==> config.mk <==
export PLATFORM = ihp-sg13g2
export DESIGN_NAME = qspi_master_arbiter
export DESIGN_NICKNAME = d
export VERILOG_FILES = /design/src/rtl/qspi_pkg.sv /design/src/rtl/qspi_rr_arbiter.sv /design/src/rtl/qspi_master_arbiter.sv
export SDC_FILE = /design/constraint.sdc
export NUM_CORES = 1
export LEC_CHECK = 0
export BUFFER_PORTS_ARGS = -buffer_cell sg13g2_buf_4
export CORE_UTILIZATION = 42
export CTS_CLUSTER_SIZE = 7
export DETAILED_ROUTE_END_ITERATION = 12
export GPL_ROUTABILITY_DRIVEN = 0
export GPL_TIMING_DRIVEN = 1
export HOLD_SLACK_MARGIN = 0.03
export PLACE_DENSITY = 0.64
export SLEW_MARGIN = 5
export SYNTH_ARGS = -nofsm -noshare
export SYNTH_HDL_FRONTEND = slang
export SYNTH_SLANG_ARGS = --single-unit
==> constraint.sdc <==
create_clock -name sclk -period 4.2 [get_ports sclk]
set_clock_uncertainty 0.15 [all_clocks]
set_input_delay 0.84 -clock sclk [delete_from_list [all_inputs] [get_ports sclk]]
set_output_delay 0.84 -clock sclk [all_outputs]
set_load 0.02 [all_outputs]
==> src/rtl/qspi_pkg.sv <==
// Shared types and widths for the quad-SPI master and its arbiter.
package qspi_pkg;

    localparam int unsigned NIBBLE_W = 4;
    localparam int unsigned BYTE_W   = 8;

    typedef enum logic [2:0] {
        IDLE,
        SETUP,
        XFER,
        HOLD,
        DONE
    } state_t;

    typedef enum logic [1:0] {
        H0,
        L0,
        H1,
        L1
    } phase_t;

endpackage

==> src/rtl/qspi_rr_arbiter.sv <==
// Round-robin arbiter: combinational one-hot grant from the request vector,
// starting the search at an internal pointer that advances past the served index.
module qspi_rr_arbiter #(
    parameter  int unsigned N  = 2,
    localparam int unsigned IW = (N > 1) ? $clog2(N) : 1
) (
    input  logic          clk_i,
    input  logic          rst_i,
    input  logic [N-1:0]  req_i,
    input  logic          en_i,
    input  logic          upd_i,
    input  logic [IW-1:0] upd_idx_i,
    output logic [N-1:0]  gnt_o
);

    logic [IW-1:0] ptr_q, ptr_d;
    logic          found;

    // Outer loop walks priority order from the pointer; inner loop keeps indices constant.
    always_comb begin
        gnt_o = '0;
        found = 1'b0;
        for (int unsigned k = 0; k < N; k++) begin
            for (int unsigned j = 0; j < N; j++) begin
                if (en_i && !found && req_i[j] && (j == (32'(ptr_q) + k) % N)) begin
                    gnt_o[j] = 1'b1;
                    found    = 1'b1;
                end
            end
        end
    end

    always_comb begin
        ptr_d = ptr_q;
        if (upd_i) begin
            ptr_d = (upd_idx_i == IW'(N - 1)) ? '0 : upd_idx_i + 1'b1;
        end
    end

    always_ff @(posedge clk_i or posedge rst_i) begin
        if (rst_i) begin
            ptr_q <= '0;
        end else begin
            ptr_q <= ptr_d;
        end
    end

endmodule

==> src/rtl/qspi_master_arbiter.sv <==
// Quad-SPI master shared by NUM_REQ requesters: one full-duplex byte per
// transaction, low nibble first, MOSI launched on qspi_clk rise, MISO sampled on fall.
module qspi_master_arbiter
    import qspi_pkg::*;
#(
    parameter  int unsigned NUM_REQ  = 2,
    parameter  int unsigned NUM_SLV  = 4,
    parameter  int unsigned CLK_DIV  = 2,
    parameter  int unsigned CS_SETUP = 1,
    parameter  int unsigned CS_HOLD  = 1,
    localparam int unsigned SW       = $clog2(NUM_SLV + 1),
    localparam int unsigned IW       = (NUM_REQ > 1) ? $clog2(NUM_REQ) : 1
) (
    input  logic                      sclk,
    input  logic                      reset,
    input  logic [NUM_REQ-1:0]        req_valid,
    output logic [NUM_REQ-1:0]        req_ready,
    input  logic [NUM_REQ*SW-1:0]     req_slave,
    input  logic [NUM_REQ*BYTE_W-1:0] req_data,
    output logic [NUM_REQ-1:0]        rsp_valid,
    output logic [BYTE_W-1:0]         rsp_data,
    output logic                      rsp_err,
    output logic                      busy,
    output logic                      qspi_clk,
    output logic [NUM_SLV-1:0]        cs_n,
    output logic [NIBBLE_W-1:0]       mosi,
    input  logic [NIBBLE_W-1:0]       miso
);

    localparam int unsigned DW   = $clog2(CLK_DIV + 1);
    localparam int unsigned TMAX = (CS_SETUP > CS_HOLD) ? CS_SETUP : CS_HOLD;
    localparam int unsigned TW   = $clog2(TMAX + 1);

    localparam logic [DW-1:0] DIV_LAST   = DW'(CLK_DIV - 1);
    localparam logic [TW-1:0] SETUP_INIT = TW'(CS_SETUP - 1);
    localparam logic [TW-1:0] HOLD_INIT  = TW'(CS_HOLD - 1);
    localparam logic [SW-1:0] SLV_LIM    = SW'(NUM_SLV);

    state_t               state_q, state_d;
    phase_t               phase_q, phase_d;
    logic [DW-1:0]        div_q, div_d;
    logic [TW-1:0]        tmr_q, tmr_d;
    logic [IW-1:0]        idx_q, idx_d;
    logic [SW-1:0]        slave_q, slave_d;
    logic [BYTE_W-1:0]    data_q, data_d;
    logic [BYTE_W-1:0]    rx_q, rx_d;

    logic [NUM_SLV-1:0]   cs_n_q, cs_n_d;
    logic                 qclk_q, qclk_d;
    logic [NIBBLE_W-1:0]  mosi_q, mosi_d;
    logic [NUM_REQ-1:0]   rsp_valid_q, rsp_valid_d;
    logic [BYTE_W-1:0]    rsp_data_q, rsp_data_d;
    logic                 rsp_err_q, rsp_err_d;
    logic                 busy_q, busy_d;

    logic [NUM_REQ-1:0]   gnt;
    logic [IW-1:0]        gnt_idx;
    logic [SW-1:0]        gnt_slave;
    logic [BYTE_W-1:0]    gnt_data;
    logic                 sel_active;

    qspi_rr_arbiter #(
        .N (NUM_REQ)
    ) u_arb (
        .clk_i     (sclk),
        .rst_i     (reset),
        .req_i     (req_valid),
        .en_i      (state_q == IDLE),
        .upd_i     (state_q == DONE),
        .upd_idx_i (idx_q),
        .gnt_o     (gnt)
    );

    assign req_ready = gnt & ~{NUM_REQ{reset}};

    always_comb begin
        gnt_idx   = '0;
        gnt_slave = '0;
        gnt_data  = '0;
        for (int unsigned i = 0; i < NUM_REQ; i++) begin
            if (gnt[i]) begin
                gnt_idx   = IW'(i);
                gnt_slave = req_slave[i*SW +: SW];
                gnt_data  = req_data[i*BYTE_W +: BYTE_W];
            end
        end
    end

    always_comb begin
        state_d = state_q;
        phase_d = phase_q;
        div_d   = div_q;
        tmr_d   = tmr_q;
        idx_d   = idx_q;
        slave_d = slave_q;
        data_d  = data_q;
        rx_d    = rx_q;
        unique case (state_q)
            IDLE: begin
                if (|gnt) begin
                    idx_d   = gnt_idx;
                    slave_d = gnt_slave;
                    data_d  = gnt_data;
                    rx_d    = '0;
                    tmr_d   = SETUP_INIT;
                    state_d = SETUP;
                end
            end
            SETUP: begin
                if (tmr_q == '0) begin
                    state_d = XFER;
                    phase_d = H0;
                    div_d   = '0;
                end else begin
                    tmr_d = tmr_q - 1'b1;
                end
            end
            XFER: begin
                if (div_q == DIV_LAST) begin
                    div_d = '0;
                    // The H->L edge is where the slave's nibble is captured.
                    unique case (phase_q)
                        H0: begin
                            phase_d                = L0;
                            rx_d[NIBBLE_W-1:0]     = miso;
                        end
                        L0: phase_d = H1;
                        H1: begin
                            phase_d                = L1;
                            rx_d[BYTE_W-1:NIBBLE_W] = miso;
                        end
                        L1: begin
                            state_d = HOLD;
                            tmr_d   = HOLD_INIT;
                        end
                    endcase
                end else begin
                    div_d = div_q + 1'b1;
                end
            end
            HOLD: begin
                if (tmr_q == '0) begin
                    state_d = DONE;
                end else begin
                    tmr_d = tmr_q - 1'b1;
                end
            end
            DONE: state_d = IDLE;
            default: state_d = IDLE;
        endcase
    end

    // Pin outputs are decoded from next state and registered, so they line up with the state.
    always_comb begin
        sel_active = (state_d == SETUP) || (state_d == XFER) || (state_d == HOLD);
        cs_n_d     = '1;
        for (int unsigned s = 0; s < NUM_SLV; s++) begin
            if (sel_active && (slave_d == SW'(s))) begin
                cs_n_d[s] = 1'b0;
            end
        end
        qclk_d = (state_d == XFER) && ((phase_d == H0) || (phase_d == H1));
        mosi_d = '0;
        case (state_d)
            SETUP: mosi_d = data_d[NIBBLE_W-1:0];
            XFER:  mosi_d = ((phase_d == H0) || (phase_d == L0)) ? data_d[NIBBLE_W-1:0]
                                                                  : data_d[BYTE_W-1:NIBBLE_W];
            HOLD:  mosi_d = data_d[BYTE_W-1:NIBBLE_W];
            default: mosi_d = '0;
        endcase
        rsp_valid_d = '0;
        rsp_data_d  = '0;
        rsp_err_d   = 1'b0;
        if (state_d == DONE) begin
            for (int unsigned i = 0; i < NUM_REQ; i++) begin
                if (idx_d == IW'(i)) begin
                    rsp_valid_d[i] = 1'b1;
                end
            end
            rsp_err_d  = (slave_d >= SLV_LIM);
            rsp_data_d = rsp_err_d ? '0 : rx_d;
        end
        busy_d = (state_d != IDLE);
    end

    always_ff @(posedge sclk or posedge reset) begin
        if (reset) begin
            state_q     <= IDLE;
            phase_q     <= H0;
            div_q       <= '0;
            tmr_q       <= '0;
            idx_q       <= '0;
            slave_q     <= '0;
            data_q      <= '0;
            rx_q        <= '0;
            cs_n_q      <= '1;
            qclk_q      <= 1'b0;
            mosi_q      <= '0;
            rsp_valid_q <= '0;
            rsp_data_q  <= '0;
            rsp_err_q   <= 1'b0;
            busy_q      <= 1'b0;
        end else begin
            state_q     <= state_d;
            phase_q     <= phase_d;
            div_q       <= div_d;
            tmr_q       <= tmr_d;
            idx_q       <= idx_d;
            slave_q     <= slave_d;
            data_q      <= data_d;
            rx_q        <= rx_d;
            cs_n_q      <= cs_n_d;
            qclk_q      <= qclk_d;
            mosi_q      <= mosi_d;
            rsp_valid_q <= rsp_valid_d;
            rsp_data_q  <= rsp_data_d;
            rsp_err_q   <= rsp_err_d;
            busy_q      <= busy_d;
        end
    end

    assign cs_n      = cs_n_q;
    assign qspi_clk  = qclk_q;
    assign mosi      = mosi_q;
    assign rsp_valid = rsp_valid_q;
    assign rsp_data  = rsp_data_q;
    assign rsp_err   = rsp_err_q;
    assign busy      = busy_q;

endmodule

==> metrics, run 1 <==
Tmin final 2537 ps; Cell Rows 24; startpoint types input pin; post_cts resized 0; synth-to-layout area growth 25.42%; Layout Cells excl Fill 274; max-fanout violation count 0; WL Metal3 3055 µm; drt pass-1 iters 4; total gr overflow 0; crit path kind input pin to output port; RSZ-0062 raised after global routing false; number of antenna diodes 0; CTS tree built; Final Hold Vio Count 0; clk slew on worst S/H paths 50 ps; largest net degree at the start of global routing 9; Lkg Pwr 0.2641 µW; Finish-stage setup viols 0; Clk Latency, worst-skew pair 230 ps; height of the die 129.6 µm; Synth area leaders dfrbpq_1 64%, nand4_1 4.1%, a22oi_1 4.0%; Synth Flop Type dfrbpq_1; Max stage delay cell, worst path and3_1; Metal4 WL 41 µm; Worst Tran Pin Value 244.4 ps; initial antenna violation count 0; I/O Buffers 52; grt Metal4 use 0%; setup ws final 1663 ps; vias after detailed routing 1,605; syn nets 230; Final Max Tran Viols 0; highest cell delay on the worst timing path 260 ps; dpl cells 258; most frequent cells after synthesis 49 x dfrbpq_1, 19 x inv_1, 19 x nor2_1, 18 x nand2_1; max frequency 0.3942 GHz; die area 16,800 µm²; Detailed Route Iter0 Violations 89; post-route ant nets 0; Sink Count 49; H-tree levels 3; PwrDens 319.9 nW/µm²; first-pass GRT wire length 11,070 µm; post-synthesis cell count 200; setup bufs post-CTS 0; Yosys top cell area share 63.83%; Cell Area, Synth 3761 µm²; Seq/Total Area, Yosys 63.83%; drt drc 0; worst rel slew slack 90.25%; Metal2 Wirelength 3504 µm; core area 8535 µm²; vias in the first global route 1,696; Post-CTS Hold Fix Bufs 0; yosys warns 1; Yosys cell types 26; total track usage 5.819%; Top Usage Layer GRT Metal2; Post-DP HPWL 5285 µm; Initial Util 44.07%; num ports 53; maximum capacitance violations 0; Synth area leader dfrbpq_1; CP Cell Sequence buf_4 > buf_1 > and3_1 > and2_1 > buf_4; critical path arrival 1550 ps; Setup Slack @ Placement 1676 ps; Well Taps 0; total negative setup slack 0 ps; Via density 5.858; most common cell in the netlist dfrbpq_1; Pwr Total 1509 µW; wire per inst 24.09 µm; share of cells above drive strength 1 23.36%; width of the die 129.6 µm; final period utilization 60.40%; CP Capture Type output port; status finished clean; worst hold path class flip-flop to flip-flop; syn avg cell area 18.81 µm²; crit path max fanout 8; most used cell, CP buf_4; final WL 6601 µm; Max Buffers Root-to-Sink 2; peak supply drop 0.001701 V; grt Metal2 use 14.55%; fin nets 299; GRT Metal3 Usage 9.374%; Clock Tree Root buf_4; Num CTS Buffers 9; Crit path required time 3210 ps; flops & latches, synth 49
## area by class of cell
class	instances	area, µm²
clock buffers	9	130.6
clock inverters	7	38.10
fillers	490	3818
inverters	19	103.4
multi-input cells	125	1196
flip-flops and latches	49	2400
repair buffers	65	849.1
## critical path: cells and delay by family
family | cells | cell delay, ps
and+or+nand+nor | 2 | 390
buffers and inverters | 3 | 320
## per-layer routing
layer | up-vias | share of wire, %
Metal1 | 876 | -
Metal2 | 713 | 53
Metal3 | 16 | 46
Metal4 | 0 | 0.62
Metal5 | - | 0
## through the flow
| stage | cell area [µm²] | utilization (%) | hold WS [ps] |
|---|---|---|---|
| after floorplan | 3761 | - | 104.5 |
| after global placement | 4549 | 53.30 | 114.1 |
| after detailed placement | 4549 | 53.30 | 115.6 |
| after CTS | 4717 | 55.27 | 130.4 |
| after global routing | 4717 | 55.27 | 147.0 |
| final | 4717 | 55.27 | 126.1 |
## cell usage in the layout (no fill, tap or decap), drive strengths merged
cell / count
buf: 74
dfrbpq: 49
inv: 26
nor2: 19
nand2: 19
nand4: 14
a22oi: 14
o21ai: 12
nand3: 11
a21oi: 7
nor2b: 6
nand2b: 3
and2: 3
or3: 2
and4: 2
or2: 2
and3: 2
nand3b: 2
mux2: 2
a21o: 2
nor3: 1
xor2: 1
nor4: 1
## path summary, 6_finish.rpt
kind                                       from                   end  slack, ps  cells after the start
setup / recovery                   req_valid[1]          req_ready[1]       1660                      5
hold / removal             div_q[1]$_DFFE_PP0P_  div_q[1]$_DFFE_PP0P_        130                      1
setup reg to reg           state_q[2]$_DFF_PP0_     cs_n[3]$_DFF_PP1_       2700                      5
hold reg to reg            div_q[1]$_DFFE_PP0P_  div_q[1]$_DFFE_PP0P_        130                      1
max in group asynchronous                 reset    qspi_clk$_DFF_PP0_       2200                      6
min in group asynchronous                 reset     cs_n[1]$_DFF_PP1_        820                      2
## report_power, final
group          total, µW  switching (µW)  internal (µW)
Combinational        437             253            184
Clock                184            99.9           83.9
Sequential           889            44.2            845
Total               1510             397           1110
## kinds of logic (layout without fill, tap and decap cells)
family | Yosys count | in the layout | share of synthesized area, %
xor+xnor | 1 | 1 | 0.3860
buf+inv | 26 | 100 | 4.390
flops | 49 | 49 | 63.83
compound gates | 35 | 35 | 9.297
simple gates | 87 | 87 | 21.13
mux | 2 | 2 | 0.9649
## flip-flops by register name, summed over array words and instances (netlist names), 3 cells and up
name,flops
cs_n,4
data_q,8
mosi,4
rsp_data,8
rx_q,8
slave_q,3
state_q,3
Note: power is estimated with default switching activity, not from simulation.
==> run 2, diff against run 1 <==
--- a/config.mk
+++ b/config.mk
@@ -5,6 +5,7 @@
 export SDC_FILE = /design/constraint.sdc
 export NUM_CORES = 1
 export LEC_CHECK = 0
+export ABC_AREA = 1
 export BUFFER_PORTS_ARGS = -buffer_cell sg13g2_buf_4
 export CORE_UTILIZATION = 42
 export CTS_CLUSTER_SIZE = 7
==> constraint.sdc (replaced) <==
create_clock -name sclk -period 2.57 [get_ports sclk]
set_clock_uncertainty 0.15 [all_clocks]
set_input_delay 0.514 -clock sclk [delete_from_list [all_inputs] [get_ports sclk]]
set_output_delay 0.514 -clock sclk [all_outputs]
set_load 0.02 [all_outputs]
==> metrics, run 2 <==
Crit path max-delay family simple AND/OR/NAND/NOR gates (unchanged); Synth area leaders dfrbpq_1 61%, nand2_1 9.0%, nand3_1 4.8% (was dfrbpq_1 64%, nand4_1 4.1%, a22oi_1 4.0%); Clk Latency, worst-skew pair 230 ps (about the same); Lkg Pwr 0.2917 µW (was 0.2641 µW); maximum capacitance violations 0 (unchanged); commonest non-fill, non-tap cell in the layout buf_4 (unchanged); syn avg cell area 16.32 µm² (was 18.81 µm²); Max Buffers Root-to-Sink 2 (unchanged); Initial Util 43.14% (was 44.07%); setup ws final 848.3 ps (was 1663 ps); highest cell delay on the worst timing path 140 ps (was 260 ps); first-pass GRT wire length 10,900 µm (was 11,070 µm); initial antenna violation count 0 (unchanged); worst hold path class flip-flop to flip-flop (unchanged); startpoint types input pin (unchanged); synth-to-layout area growth 24.40% (was 25.42%); most frequent cells after synthesis 49 x dfrbpq_1, 49 x nand2_1, 31 x inv_1, 21 x nand3_1, 20 x nor2_1 (was 49 x dfrbpq_1, 19 x inv_1, 19 x nor2_1, 18 x nand2_1); Max stage delay cell, worst path nand2_2 (was and3_1); footprint of the multi-input gates 1335 µm² (was 1196 µm²); crit path kind input pin to output port (unchanged); Post-DP HPWL 5380 µm (was 5285 µm); setup bufs post-CTS 0 (unchanged); Sink Count 49 (unchanged); Placement Cell Area 4725 µm² (was 4549 µm²); Clock Tree Root buf_4 (unchanged); Num CTS Buffers 9 (unchanged); Cell Rows 25 (was 24); area taken by flip-flops and latches 2400 µm² (unchanged); most frequent cells in the layout 61 x buf_4, 49 x nand2_1, 49 x dfrbpq_1, 38 x inv_1, 21 x nand3_1 (was 61 x buf_4, 49 x dfrbpq_1, 26 x inv_1, 19 x nor2_1, 18 x nand2_1); crit path max fanout 8 (unchanged); Synth area leader dfrbpq_1 (unchanged); Cell Area, Synth 3934 µm² (was 3761 µm²); wire per inst 21.36 µm (was 24.09 µm); Well Taps 0 (unchanged); max-fanout violation count 0 (unchanged); fin nets 340 (was 299); fillers 517 (was 490); max frequency 0.5808 GHz; drt drc 0 (unchanged); die area 17,360 µm² (was 16,800 µm²); clk slew on worst S/H paths 50 ps (about the same); critical path arrival 1060 ps (was 1550 ps); Finished Cell Area 4893 µm² (was 4717 µm²); RSZ-0062 raised after global routing false (unchanged); syn nets 271 (was 230); CP Cell Sequence buf_4 > inv_1 > a21oi_1 > nand2_2 > nor2_1 > buf_4 (was buf_4 > buf_1 > and3_1 > and2_1 > buf_4); post-route ant nets 0 (unchanged); Final Hold Vio Count 0 (unchanged); Yosys top cell area share 61.02% (was 63.83%); Final Max Tran Viols 0 (unchanged); num ports 53 (unchanged); Crit path required time 1910 ps (was 3210 ps); CTS tree built (unchanged); width of the die 131.8 µm (was 129.6 µm); post_cts resized 0 (unchanged); H-tree levels 3 (unchanged); final period utilization 66.99%; I/O Buffers 52 (unchanged); Yosys cell types 18 (was 26); drt pass-1 iters 4 (unchanged); CP Capture Type output port (unchanged); height of the die 131.8 µm (was 129.6 µm); largest net degree at the start of global routing 9 (unchanged); total track usage 5.661% (was 5.819%); worst rel slew slack 86.43% (was 90.25%); Bufs and invs on worst path 3 (unchanged); share of cells above drive strength 1 22.54% (was 23.36%); number of antenna diodes 0 (unchanged); total gr overflow 0 (unchanged); Post-CTS Hold Fix Bufs 0 (unchanged); Synth Flop Type dfrbpq_1 (unchanged); total negative setup slack 0 ps (unchanged); Core Util, Final 53.67% (was 55.27%); flops & latches, synth 49 (unchanged); core area 9117 µm² (was 8535 µm²); status finished clean (unchanged); Worst Tran Pin Value 340.2 ps (was 244.4 ps); post-synthesis cell count 241 (was 200); Detailed Route Iter0 Violations 115 (was 89); Setup Slack @ Placement 757.5 ps (was 1676 ps); vias after detailed routing 1,689 (was 1,605); most used cell, CP buf_4 (unchanged); Seq/Total Area, Yosys 61.02% (was 63.83%); final WL 6728 µm (was 6601 µm); Tmin final 1722 ps; Via density 5.362 (was 5.858); yosys warns 1 (unchanged); Finish-stage setup viols 0 (unchanged); vias in the first global route 1,732 (was 1,696); PwrDens 501.4 nW/µm² (was 319.9 nW/µm²); peak supply drop 0.004374 V (was 0.001701 V)
-- run 2: changes by cell type in the layout (fill, tap and decap cells not counted), moves of 4 or more --
cell,previous run,this run
inv_1,26,38
nand4_1,14,0
nand2_1,18,49
buf_1,13,9
nand2_2,1,6
nor2b_1,5,14
nor3_1,0,9
a21oi_1,7,17
nand3_1,11,21
a22oi_1,14,0
-- run 2: cell families after synthesis --
| kind of cell | after synthesis | synth area share [%] |
|---|---|---|
| compound gates | 28 | 6.458 |
| buf+inv | 34 | 5.028 |
| flops | 49 | 61.02 |
| simple gates | 130 | 27.49 |
-- run 2: area by class of cell --
cell class | count | share of cell area, %
clock buffer | 9 | 2.670
clock inverter | 7 | 0.7786
inverter | 31 | 3.448
multi-input combinational | 158 | 27.29
sequential | 49 | 49.05
timing repair buffer | 61 | 16.76
-- run 2: worst paths after layout --
| kind | cells past startpoint | slack, ps | endpoint | start |
|---|---|---|---|---|
| max in group asynchronous | 4 | 1250 | rsp_valid[1]$_DFF_PP0_ | reset |
| max reg2reg | 7 | 1050 | rsp_data[4]$_DFF_PP0_ | state_q[1]$_DFF_PP0_ |
| min | 1 | 130 | u_arb.ptr_q$_DFFE_PP0P_ | idx_q$_DFF_PP0_ |
| max | 6 | 850 | req_ready[0] | req_valid[0] |
| min in group asynchronous | 2 | 510 | data_q[6]$_DFF_PP0_ | reset |
| min reg2reg | 1 | 130 | u_arb.ptr_q$_DFFE_PP0P_ | idx_q$_DFF_PP0_ |
-- run 2: where the power goes --
group / switching (µW) / total, µW / internal (µW)
combinational: 433 / 710 / 277
clock: 164 / 301 / 137
sequential: 61.4 / 1440 / 1380
-- run 2: metrics by stage --
step | std cells | power, µW | hold slack, ps
2_1_floorplan | 241 | 1925 | 108.3
3_3_place_gp | 299 | 2171 | 125.0
3_5_place_dp | 299 | 2175 | 123.6
4_1_cts | 315 | 2479 | 138.5
5_1_grt | 315 | 2605 | 155.5
6_report | 315 | 2454 | 134.7
-- run 2: layer usage --
metal	vias to the layer above	part of all wire (%)	routed length (µm)	GRT usage, %
Metal5	-	0	0	0
Metal4	0	1.8	123	0
Metal3	29	39	2651	8.008
Metal2	716	59	3954	15.61
Metal1	944	-	-	-
-- run 2: worst reg2reg max path: cells and delay by family (launching register included) --
kind | cells | stage delay (ps)
AO/OA/AOI/OAI | 1 | 130
flip-flops | 1 | 220
AND/OR/NAND/NOR | 6 | 890
